### src/rtl/mem_req_queue.sv
// mem_req_queue: request FIFO feeding a single-outstanding issue FSM in front of the DDR2 wrapper.
// Responses return in request order; a per-request timeout aborts transactions that never complete.
//   state   | meaning
//   S_IDLE  | pop FIFO head onto mem_* when non-empty
//   S_ISSUE | wait for mem_ready, then strobe for one cycle
//   S_WAIT  | count cycles until transaction_complete or timeout
//   S_RESP  | hold response until client accepts
module mem_req_queue #(
    parameter int DEPTH   = 4,
    parameter int TIMEOUT = 4096,
    parameter int ADDR_W  = 28
) (
    input  logic              clk_cpu,
    input  logic              rst_n,
    input  logic              req_valid,
    output logic              req_ready,
    input  logic              req_write,
    input  logic [ADDR_W-1:0] req_addr,
    input  logic [1:0]        req_width,
    input  logic [63:0]       req_wdata,
    output logic              rsp_valid,
    input  logic              rsp_ready,
    output logic [63:0]       rsp_rdata,
    output logic              rsp_write,
    output logic              rsp_timeout,
    output logic [ADDR_W-1:0] mem_addr,
    output logic [1:0]        mem_width,
    output logic [63:0]       mem_d_to_ram,
    output logic              mem_wstrobe,
    output logic              mem_rstrobe,
    input  logic              mem_ready,
    input  logic              mem_transaction_complete,
    input  logic [63:0]       mem_d_from_ram,
    output logic              busy,
    output logic [7:0]        err_count
);
    localparam int PTR_W = $clog2(DEPTH);
    localparam int CNT_W = $clog2(DEPTH + 1);
    localparam int TMR_W = $clog2(TIMEOUT);

    typedef enum logic [1:0] {S_IDLE, S_ISSUE, S_WAIT, S_RESP} state_t;

    state_t              r_state, w_state_nxt;
    logic [ADDR_W-1:0]   r_q_addr  [DEPTH];
    logic [1:0]          r_q_width [DEPTH];
    logic [63:0]         r_q_wdata [DEPTH];
    logic                r_q_write [DEPTH];
    logic [PTR_W-1:0]    r_wr_ptr, r_rd_ptr;
    logic [CNT_W-1:0]    r_count;
    logic [ADDR_W-1:0]   r_mem_addr;
    logic [1:0]          r_mem_width;
    logic [63:0]         r_mem_wdata;
    logic                r_mem_write;
    logic [TMR_W-1:0]    r_tmr;
    logic [63:0]         r_rsp_rdata;
    logic                r_rsp_timeout;
    logic [7:0]          r_err_count;
    logic                w_full, w_empty, w_push, w_pop;
    logic                w_strobe, w_done, w_tmo;
    logic [TMR_W-1:0]    w_tmr_nxt;

    assign w_full    = (r_count == CNT_W'(DEPTH));
    assign w_empty   = (r_count == '0);
    assign w_push    = req_valid && !w_full;
    assign w_pop     = (r_state == S_IDLE) && !w_empty;
    assign w_tmr_nxt = r_tmr + TMR_W'(1);

    always_ff @(posedge clk_cpu or negedge rst_n) begin
        if (!rst_n) begin
            r_wr_ptr <= '0;
            r_rd_ptr <= '0;
            r_count  <= '0;
        end else begin
            if (w_push) r_wr_ptr <= r_wr_ptr + PTR_W'(1);
            if (w_pop)  r_rd_ptr <= r_rd_ptr + PTR_W'(1);
            if (w_push && !w_pop)      r_count <= r_count + CNT_W'(1);
            else if (!w_push && w_pop) r_count <= r_count - CNT_W'(1);
        end
    end

    // Payload storage needs no reset; occupancy alone decides validity.
    always_ff @(posedge clk_cpu) begin
        if (w_push) begin
            r_q_addr[r_wr_ptr]  <= req_addr;
            r_q_width[r_wr_ptr] <= req_width;
            r_q_wdata[r_wr_ptr] <= req_wdata;
            r_q_write[r_wr_ptr] <= req_write;
        end
    end

    always_ff @(posedge clk_cpu or negedge rst_n) begin
        if (!rst_n) r_state <= S_IDLE;
        else        r_state <= w_state_nxt;
    end

    always_comb begin
        w_state_nxt = r_state;
        w_strobe    = 1'b0;
        w_done      = 1'b0;
        w_tmo       = 1'b0;
        case (r_state)
            S_IDLE: begin
                if (!w_empty) w_state_nxt = S_ISSUE;
            end
            S_ISSUE: begin
                if (mem_ready) begin
                    w_strobe    = 1'b1;
                    w_state_nxt = S_WAIT;
                end
            end
            S_WAIT: begin
                // Completion takes priority when it lands on the timeout boundary.
                if (mem_transaction_complete) begin
                    w_done      = 1'b1;
                    w_state_nxt = S_RESP;
                end else if (w_tmr_nxt == TMR_W'(TIMEOUT - 1)) begin
                    w_tmo       = 1'b1;
                    w_state_nxt = S_RESP;
                end
            end
            S_RESP: begin
                if (rsp_ready) w_state_nxt = S_IDLE;
            end
            default: w_state_nxt = S_IDLE;
        endcase
    end

    always_ff @(posedge clk_cpu or negedge rst_n) begin
        if (!rst_n) begin
            r_mem_addr    <= '0;
            r_mem_width   <= '0;
            r_mem_wdata   <= '0;
            r_mem_write   <= 1'b0;
            r_tmr         <= '0;
            r_rsp_rdata   <= '0;
            r_rsp_timeout <= 1'b0;
            r_err_count   <= '0;
        end else begin
            if (w_pop) begin
                r_mem_addr  <= r_q_addr[r_rd_ptr];
                r_mem_width <= r_q_width[r_rd_ptr];
                r_mem_wdata <= r_q_wdata[r_rd_ptr];
                r_mem_write <= r_q_write[r_rd_ptr];
            end
            if (w_strobe)              r_tmr <= '0;
            else if (r_state == S_WAIT) r_tmr <= w_tmr_nxt;
            if (w_done) begin
                r_rsp_rdata   <= r_mem_write ? 64'd0 : mem_d_from_ram;
                r_rsp_timeout <= 1'b0;
            end else if (w_tmo) begin
                r_rsp_rdata   <= '0;
                r_rsp_timeout <= 1'b1;
                if (r_err_count != 8'hFF) r_err_count <= r_err_count + 8'd1;
            end
        end
    end

    assign req_ready    = !w_full;
    assign rsp_valid    = (r_state == S_RESP);
    assign rsp_rdata    = r_rsp_rdata;
    assign rsp_write    = r_mem_write;
    assign rsp_timeout  = r_rsp_timeout;
    assign mem_addr     = r_mem_addr;
    assign mem_width    = r_mem_width;
    assign mem_d_to_ram = r_mem_wdata;
    assign mem_wstrobe  = w_strobe && r_mem_write;
    assign mem_rstrobe  = w_strobe && !r_mem_write;
    assign busy         = (r_state != S_IDLE) || !w_empty;
    assign err_count    = r_err_count;

endmodule

### config.mk
export PLATFORM = ihp-sg13g2
export DESIGN_NAME = mem_req_queue
export DESIGN_NICKNAME = d
export VERILOG_FILES = /design/src/rtl/mem_req_queue.sv
export SDC_FILE = /design/constraint.sdc
export NUM_CORES = 1
export LEC_CHECK = 0
export ABC_AREA = 1
export BUFFER_PORTS_ARGS = -buffer_cell sg13g2_buf_2
export CORE_ASPECT_RATIO = 1.5
export CORE_UTILIZATION = 50
export DETAILED_ROUTE_END_ITERATION = 7
export PLACE_DENSITY = 0.83
export SYNTH_ARGS = -nofsm -noshare
export SYNTH_HDL_FRONTEND = slang
export SYNTH_SLANG_ARGS = --single-unit
### constraint.sdc
create_clock -name clk_cpu -period 1.9 [get_ports clk_cpu]
set_input_delay 0.095 -clock clk_cpu [delete_from_list [all_inputs] [get_ports clk_cpu]]
set_output_delay 0.095 -clock clk_cpu [all_outputs]
set_load 0.05 [all_outputs]
==> results of run 1 <==
-- repair_timing --
action / 4_1_cts / 5_1_grt
hold buffers: 147 / 0
setup buffers: 0 / 1
setup endpoints to repair: 0 / 2
hold endpoints to repair: 339 / 0
gates resized for setup: 0 / 0
-- cell type report --
class                   instances  area, um2
multi-input cells            1680      15100
fillers                      4178      32000
clock inverters                 1       5.44
repair buffers                826       8300
clock buffers                  98       4450
tie cells                     380       2760
inverters                     221       1200
flip-flops and latches        569      27900
-- worst paths after layout --
path / endpoint / slack (ns) / cells after the start
max in group asynchronous: mem_d_to_ram[55] / 1.20 / 4
max reg2reg: r_q_wdata[1][20] / 0.19 / 10
min in group asynchronous: mem_d_to_ram[17] / 0.11 / 1
min reg2reg: r_tmr[11] / 0.29 / 1
min: r_q_wdata[1][6] / 0.04 / 3
max: r_q_wdata[1][20] / 0.19 / 10
-- worst max-delay path, delay by kind of cell, from the launching register on --
| family | cells | cell delay (ns) |
|---|---|---|
| and+or+nand+nor | 5 | 0.56 |
| DFF | 1 | 0.19 |
| buffers and inverters | 4 | 0.75 |
| AOI/OAI and AO/OA | 1 | 0.06 |
-- power breakdown --
group	internal, W	switching (W)
Combinational	0.00535	0.00960
Clock	0.00748	0.00368
Sequential	0.0238	0.00192
-- synth_stat cells, types with 2 or more instances --
master	count	area [um2]
nand4_1	3	32.7
inv_1	220	1200
a21o_1	2	25.4
nand2_1	513	3720
buf_16	5	227
dfrbpq_1	569	27900
buf_1	88	639
nand2_2	43	468
buf_2	94	853
a221oi_1	2	29.0
nand2b_1	9	81.6
and2_1	2	18.1
nor3_1	5	45.4
xnor2_1	8	116
nand3_1	86	780
nor2_1	115	835
o21ai_1	678	6150
xor2_1	5	72.6
a21oi_1	103	934
nor2b_1	7	63.5
mux2_1	94	1710
buf_4	10	145
-- layer usage --
layer   vias to the layer above  GRT usage [%]  wire length, um
Metal5                        -              0               23
Metal4                        9           1.10             5600
Metal3                      688           16.5            41900
Metal2                    10008           29.2            54700
Metal1                    11075              -                -
-- through the flow --
step                      hold WS [ns]  power [W]
after floorplan                  0.176     0.0353
after global routing            0.0107     0.0541
after CTS                     0.000498     0.0515
after global placement           0.264     0.0395
final                           0.0391     0.0518
after detailed placement         0.271     0.0400
-- kinds of logic after synthesis --
kind of cell | after synthesis | share of synthesized area, %
compound gates | 786 | 15.5
xor+xnor | 13 | 0.409
buf+inv | 419 | 6.70
flops | 569 | 60.4
mux | 94 | 3.70
other cells | 1 | 0.0157
simple gates | 787 | 13.2
-- cell usage in the layout, fill, tap and decap left out, types with 2 or more instances in the layout --
cell | synthesis | layout
and2_1 | 2 | 2
a221oi_1 | 2 | 2
xor2_1 | 5 | 5
o21ai_1 | 678 | 678
dfrbpq_1 | 569 | 569
nor3_1 | 5 | 5
buf_16 | 5 | 98
nand2_2 | 43 | 43
dlygate4sd3_1 | 0 | 147
a21o_1 | 2 | 2
nand4_1 | 3 | 3
nor2_1 | 115 | 115
buf_2 | 94 | 369
nor2b_1 | 7 | 7
nand2_1 | 513 | 513
buf_4 | 10 | 21
nand3_1 | 86 | 86
inv_1 | 220 | 221
tiehi | 1 | 380
buf_1 | 88 | 280
buf_8 | 1 | 9
a21oi_1 | 103 | 103
mux2_1 | 94 | 94
xnor2_1 | 8 | 8
nand2b_1 | 9 | 9
-- sequential cells by signal (all words and copies together), names as in the netlist, 3 cells and up --
signal,flops
r_q_wdata,256
mem_d_to_ram,64
r_q_width,8
r_q_addr,112
err_count,8
r_tmr,12
r_count,3
r_q_write,4
rsp_rdata,64
mem_addr,28
==> run metrics, run 1 <==
post-route ant nets 0; cell area power density 867 nW/um2; FP Rows 98; number of I/O port buffers 337; minimum clock period 1.71 ns; HP Start req_wdata[6]; most used flip-flop cell after synthesis dfrbpq_1; die width 283 um; number of global-route vias before repair 21554; TritonCTS Buffers 89; TritonCTS clock tree done; Initial DRC Count 1567; Worst Setup SP r_count[0]; Worst slew margin 83.1%; DRC 0; num tapcells 0; clock latency on the worst-skew pair 0.33 ns; Slew Viols, Final 0; Core ar. 91800 um2; Post-Layout Cell Count 3775; # clock sinks 569; Worst Setup Slack, final 0.192 ns; n_diodes 0; peak fanout along the critical path 8; Top Ports 338; Max Clock Freq 585 MHz; root buffer cell buf_16; layout cell share with drive strength beyond 1 14.4%; RD Place Congestion 0.584; Syn Area/Cell 17.3 um2; initial antenna violation count 0; clk slew on worst S/H paths 0.03 ns; Initial Util 50.3%; Critical Path Max Stage Delay 0.21 ns; crit path launch type flop; DPL Wire Length 71000 um; placed cell count 3528; violated checks max-fanout violations; sequential element share of the synthesized area 60.4%; synthesis-to-layout area growth 29.5%; fin nets 3932; max-fanout violation count 1; design area 59700 um2; detailed-route wire length 102000 um; largest net degree at the start of global routing 17; Tot GR Track Use 11.3%; DR WL/cell 27.1 um; via count 21780; Final setup viols 0; DRT Pass-1 Iters 7; Via-to-Cell Ratio 5.77; Syn Inst Count 2669; RR Startpoint r_count[0]; Placed Area 52900 um2; outcome complete, but fails checks; Longest Clk Path Bufs 3; Final Cycle Share 89.9%; Place WS 0.162 ns; first-pass GRT wire length 154000 um; DIE AREA 115000 um2; Hold Crit Class in2reg; CP Class reg2reg; Util after Layout 65.1%; maximum VDD drop 17.5 mV; critical path's most frequent cell nand2_1; cell area after synthesis 46100 um2; Worst Setup End Kind flop; H-Tree Depth 4; required time worst endpoint 2.09 ns; Yosys cell types 30; worst slew pin tran 0.425 ns; YS warnings 1; total negative slack 0 ns; slowest CP cell buf_2; static leakage 2490 nW; die height 407 um; max cap viols 0; register bit total from synthesis 569; RSZ-0062 raised after global routing false; Final Hold Fails 0; Worst Path Arrival 1.89 ns; worst-path cell chain nor2_1 -> nand2_1 -> nand2_1 -> inv_1 -> nand3_1 -> buf_2 -> buf_1 -> buf_1 -> nand2_1 -> o21ai_1; gr ovfl total 0; Post-Route Skew 0.0144 ns
Note: power is estimated with default switching activity, not from simulation.
==> run 2, diff against run 1 <==
--- a/config.mk
+++ b/config.mk
@@ -10,7 +10,8 @@
 export CORE_ASPECT_RATIO = 1.5
 export CORE_UTILIZATION = 50
 export DETAILED_ROUTE_END_ITERATION = 7
-export PLACE_DENSITY = 0.83
+export PLACE_DENSITY = 0.86
+export SETUP_SLACK_MARGIN = 0.05
 export SYNTH_ARGS = -nofsm -noshare
 export SYNTH_HDL_FRONTEND = slang
 export SYNTH_SLANG_ARGS = --single-unit
==> constraint.sdc (replaced) <==
create_clock -name clk_cpu -period 1.4 [get_ports clk_cpu]
set_input_delay 0.07 -clock clk_cpu [delete_from_list [all_inputs] [get_ports clk_cpu]]
set_output_delay 0.07 -clock clk_cpu [all_outputs]
set_load 0.05 [all_outputs]
==> run 2 against run 1 <==
Effect of this change:
- highest routed layer unchanged
- the run ends with max-fanout violations, negative setup slack unresolved
- critical path depth rose by 1
- count of clock-buffer cells in the layout did not move
- fmax rose by 9.6%
- clock power rose by 37%
- final cell count rose by 1.9%
- critical endpoint is now err_count[0]
- via count rose by 9.2%
- flip-flop and latch count did not move
- critical path type unchanged
==> run metrics, run 2 (same netlist as run 1, synthesis figures left out) <==
Placed Area 53700 um2; Final Hold Fails 0; Max Clock Freq 642 MHz; placed cell count 3567; gr ovfl total 0; Cell Int Power 0.0504 W; TritonCTS clock tree done; num tapcells 0; layout cell share with drive strength beyond 1 17.8%; Initial Util 50.3%; commonest non-fill, non-tap cells in the layout o21ai_1, dfrbpq_1, nand2_1, buf_2, tiehi; top flop regs r_q_wdata x256, r_q_addr x112; Via-to-Cell Ratio 6.19; Initial DRC Count 2114; Core ar. 91800 um2; Worst slew margin 89.0%; Post-Route Skew 0.0110 ns; hold slack 0.127 ns; violated checks max-fanout violations, negative setup slack; worst slew pin tran 0.276 ns; outcome complete, but fails checks; initial antenna violation count 0; Worst Setup End Kind flop; H-Tree Depth 4; synthesis-to-layout area growth 32.9%; minimum clock period 1.56 ns; DPL Wire Length 73600 um; cell area power density 1180 nW/um2; Post-Layout Cell Count 3845; peak fanout along the critical path 7; DRT Pass-1 Iters 5; CP delay by family, top simple AND/OR/NAND/NOR gates; CP Class reg2reg; crit path launch type flop; Util after Layout 66.8%; largest net degree at the start of global routing 17; post-route ant nets 0; via count 23793; TritonCTS Buffers 89; Final setup viols 69; Hold Crit Class in2reg; static leakage 2480 nW; Top Ports 338; sequential share of power 48.5%; max-fanout violation count 1; clk slew on worst S/H paths 0.03 ns; root buffer cell buf_16; most common cell after layout, fill and taps aside o21ai_1; Biggest register r_q_wdata; NetSw 0.0219 W; combinational share of power 30.3%; first-pass GRT wire length 170000 um; Longest Clk Path Bufs 3; max reg flops 256; Tot GR Track Use 12.7%; number of I/O port buffers 337; RD Place Congestion 0.587; DR WL/cell 30.5 um; Clock power frac 21.2%; die width 283 um; # clock sinks 569; max cap viols 0; die height 407 um; Final Cycle Share 111%; DRC 0; required time worst endpoint 1.60 ns; crit path buf inv count 2; FP Rows 98; worst-path cell chain nand2_2 -> nor2_2 -> nand3_1 -> nand2b_1 -> nand2_2 -> buf_8 -> nor2_2 -> nand4_1 -> buf_4 -> nand2_1 -> nand2_1; Worst Setup Slack, final -0.159 ns; DIE AREA 115000 um2; number of global-route vias before repair 22286; maximum VDD drop 36.1 mV; n_diodes 0; fin nets 4002; clock latency on the worst-skew pair 0.34 ns; Slew Viols, Final 0; RSZ-0062 raised after global routing true; switching share of power 30.3%; Worst Path Arrival 1.76 ns; slowest CP cell nand4_1; design area 61300 um2; total negative slack -5.75 ns; detailed-route wire length 117000 um; Critical Path Max Stage Delay 0.22 ns
==> run 2: cell count changes in the layout (fill, tap and decap cells not counted), sizes merged <==
| cell | delta |
|---|---|
| dlygate4sd3 | +14 |
| buf | +56 |
==> run 2: worst register-to-register path: stages (launching register included) <==
cell      delay [ns]
dfrbpq_2        0.20
nand2_2         0.07
nor2_2          0.13
nand3_1         0.17
nand2b_1        0.09
nand2_2         0.08
buf_8           0.09
nor2_2          0.10
nand4_1         0.22
buf_4           0.16
nand2_1         0.05
nand2_1         0.07
==> run 2: path summary, 6_finish.rpt <==
kind / startpoint / endpoint / slack (ns) / cells past startpoint
max: r_tmr[1] / err_count[0] / -0.16 / 11
max reg2reg: r_tmr[1] / err_count[0] / -0.16 / 11
min in group asynchronous: rst_n / rsp_rdata[13] / 0.24 / 2
min reg2reg: r_q_wdata[2][16] / r_q_wdata[2][16] / 0.28 / 2
max in group asynchronous: rst_n / rsp_rdata[39] / 0.73 / 3
min: req_valid / r_wr_ptr[0] / 0.13 / 4
==> run 2: repair_timing <==
item / in CTS / in global routing
hold buffers: 161 / 0
setup buffers: 9 / 10
hold endpoints to repair: 438 / 0
gates resized for setup: 18 / 82
pin swaps: 7 / 20
endpoints found under the setup margin: 52 / 252
==> run 2: stage by stage <==
stage	power [W]	setup slack (ns)
final	0.0723	-0.159
after global placement	0.0542	-0.00720
after detailed placement	0.0551	-0.104
after CTS	0.0708	0.0259
after floorplan	0.0479	0.0693
after global routing	0.0751	-0.217
==> run 2: routing by layer <==
metal | routed length (um) | share of wire [%] | track usage (%) | vias up
Metal5 | 65 | 0.055 | 0 | -
Metal1 | - | - | - | 11230
Metal2 | 61200 | 52 | 34.2 | 10961
Metal3 | 43500 | 37 | 16.6 | 1577
Metal4 | 12600 | 11 | 1.92 | 25
==> run 2: final cells by class <==
class                      instances  area [um2]
clock inverter                     1        5.44
timing repair buffer             896        9710
multi-input combinational       1680       15300
fill                            3829       30500
inverter                         221        1210
tie                              380        2760
clock buffer                      98        4450
sequential                       569       27900
==> run 2: power by group through the flow <==
stage / clock [W] / sequential (W) / combinational [W]
6_report: 0.0153 / 0.0351 / 0.0219
3_5_place_dp: 0 / 0.0349 / 0.0202
2_1_floorplan: 0 / 0.0374 / 0.0105
5_1_grt: 0.0159 / 0.0355 / 0.0237
3_3_place_gp: 0 / 0.0347 / 0.0195
4_1_cts: 0.0151 / 0.0348 / 0.0208
==> run 3, diff against run 2 <==
--- a/config.mk
+++ b/config.mk
@@ -11,7 +11,7 @@
 export CORE_UTILIZATION = 50
 export DETAILED_ROUTE_END_ITERATION = 7
 export PLACE_DENSITY = 0.86
-export SETUP_SLACK_MARGIN = 0.05
+export SETUP_SLACK_MARGIN = 0.3
 export SYNTH_ARGS = -nofsm -noshare
 export SYNTH_HDL_FRONTEND = slang
 export SYNTH_SLANG_ARGS = --single-unit
==> run 3 against run 2 <==
Effect of this change:
- the flow still finishes with violations (max-fanout violations, negative setup slack)
- fmax down 8.1%
- global-route usage up 1.3 points
- first-iteration DRC count up 57%
- largest power group unchanged
==> run metrics, run 3 (same netlist as run 1, synthesis figures left out) <==
number of global-route vias before repair 23786; Via-to-Cell Ratio 6.79; first-pass GRT wire length 186000 um; Slew Viols, Final 0; DPL Wire Length 71100 um; CP Class reg2reg; Hold Crit Class in2reg; # clock sinks 569; Final Cycle Share 121%; cell area power density 1170 nW/um2; Worst Setup Slack, final -0.295 ns; Final Hold Fails 0; Fill cells 2787; root buffer cell buf_16; DIE AREA 115000 um2; post-route ant nets 0; clk slew on worst S/H paths 0.03 ns; initial antenna violation count 0; max-fanout violation count 1; die width 283 um; DRT Pass-1 Iters 5; num tapcells 0; Util after Layout 77.9%; design area 71500 um2; Placed Area 54700 um2; Biggest register r_q_wdata; Multi-input gate area 16400 um2; Place WS -0.0344 ns; FP Rows 98; most common cell after layout, fill and taps aside o21ai_1; DR WL/cell 38.2 um; Initial DRC Count 3311; Sequential Area 27900 um2; commonest non-fill, non-tap cells in the layout o21ai_1, dfrbpq_1, buf_2, tiehi, nand2_2; fin nets 4163; worst slew pin tran 0.281 ns; TritonCTS Buffers 89; RD Place Congestion 0.564; Initial Util 50.3%; peak fanout along the critical path 3; static leakage 2170 nW; Worst slew margin 88.8%; Worst Setup End Kind flop; Longest Clk Path Bufs 3; Core ar. 91800 um2; detailed-route wire length 153000 um; minimum clock period 1.70 ns; maximum VDD drop 20.2 mV; Post-Route Skew 0.0123 ns; max reg flops 256; Tot Pwr 0.0837 W; gr ovfl total 0; clock latency on the worst-skew pair 0.33 ns; Worst Path Arrival 1.88 ns; outcome complete, but fails checks; crit path launch type flop; number of I/O port buffers 337; top flop regs r_q_wdata x256, r_q_addr x112; Top Ports 338; TritonCTS clock tree done; synthesis-to-layout area growth 55.0%; via count 27206; Final setup viols 86; n_diodes 0; DRC 0; largest net degree at the start of global routing 17; violated checks max-fanout violations, negative setup slack; required time worst endpoint 1.58 ns; die height 407 um; Tot GR Track Use 13.9%; H-Tree Depth 4; layout cell share with drive strength beyond 1 30.4%; max cap viols 0; Max Clock Freq 590 MHz; RSZ-0062 raised after global routing true
==> run 3: cell count changes in the layout (fill, tap and decap cells not counted), moves of 4 or more <==
cell / previous run / this run
buf_1: 238 / 194
buf_16: 99 / 288
buf_2: 420 / 404
buf_4: 32 / 18
buf_8: 44 / 91
inv_1: 219 / 210
inv_2: 3 / 7
inv_4: 0 / 5
nand2_1: 495 / 183
nand2_2: 61 / 373
==> run 3: path summary, 6_finish.rpt <==
path                               endpoint      startpoint  slack (ns)  depth (start not counted)
min in group asynchronous  mem_d_to_ram[41]           rst_n        0.38                          2
max                              r_state[0]        r_tmr[3]       -0.30                         14
max reg2reg                      r_state[0]        r_tmr[3]       -0.30                         14
max in group asynchronous  mem_d_to_ram[50]           rst_n        0.31                          6
min reg2reg                  r_q_addr[2][3]  r_q_addr[2][3]        0.29                          2
min                         r_q_wdata[2][0]    req_wdata[0]        0.07                          3
==> run 3: cell type report <==
| class | count | area share (%) |
|---|---|---|
| Clock buffer | 98 | 6.22 |
| Clock inverter | 1 | 0.00762 |
| Inverter | 221 | 1.74 |
| Multi-Input combinational cell | 1680 | 23.0 |
| Sequential cell | 569 | 39.0 |
| Tie cell | 380 | 3.86 |
| Timing Repair Buffer | 1057 | 26.2 |
==> run 3: through the flow <==
step / TNS, ns / hold WS, ns / instances
2_1_floorplan: 0 / 0.151 / 3048
3_3_place_gp: 0 / 0.240 / 3561
3_5_place_dp: -0.306 / 0.241 / 3566
4_1_cts: 0 / 0.00833 / 3914
5_1_grt: -25.11 / 0.0234 / 4006
6_report: -16.86 / 0.0666 / 4006
==> run 3: repair_timing <==
item                                    4_1_cts  5_1_grt
hold buffers                                160        0
pin swaps                                    30       58
endpoints found under the setup margin      532      576
resized for setup                           378      460
setup buffers                                89       92
cloned                                        0        0
endpoints found under the hold margin       439        0
==> run 3: worst max-delay path: stages, from the launching register on <==
cell and delay, ns:
dfrbpq_1 0.20, nand2_2 0.11, nor2_2 0.12, nand3_1 0.17, nor2b_2 0.10, buf_1 0.09
buf_1 0.06, buf_1 0.08, buf_1 0.08, buf_2 0.08, nand3_1 0.10, nand3_1 0.10
nand2_2 0.09, nand3_1 0.08, nand2_1 0.09
==> run 3: layer usage <==
metal | vias up | GRT usage, % | routed length (um)
Metal1 | 11579 | - | -
Metal2 | 13065 | 37.4 | 74900
Metal3 | 2515 | 18.1 | 54400
Metal4 | 47 | 2.45 | 23400
Metal5 | - | 0 | 246
==> run 3: power by group <==
group | switching [W] | internal, W
clock network | 0.00548 | 0.0102
registers | 0.00372 | 0.0323
logic | 0.0174 | 0.0147
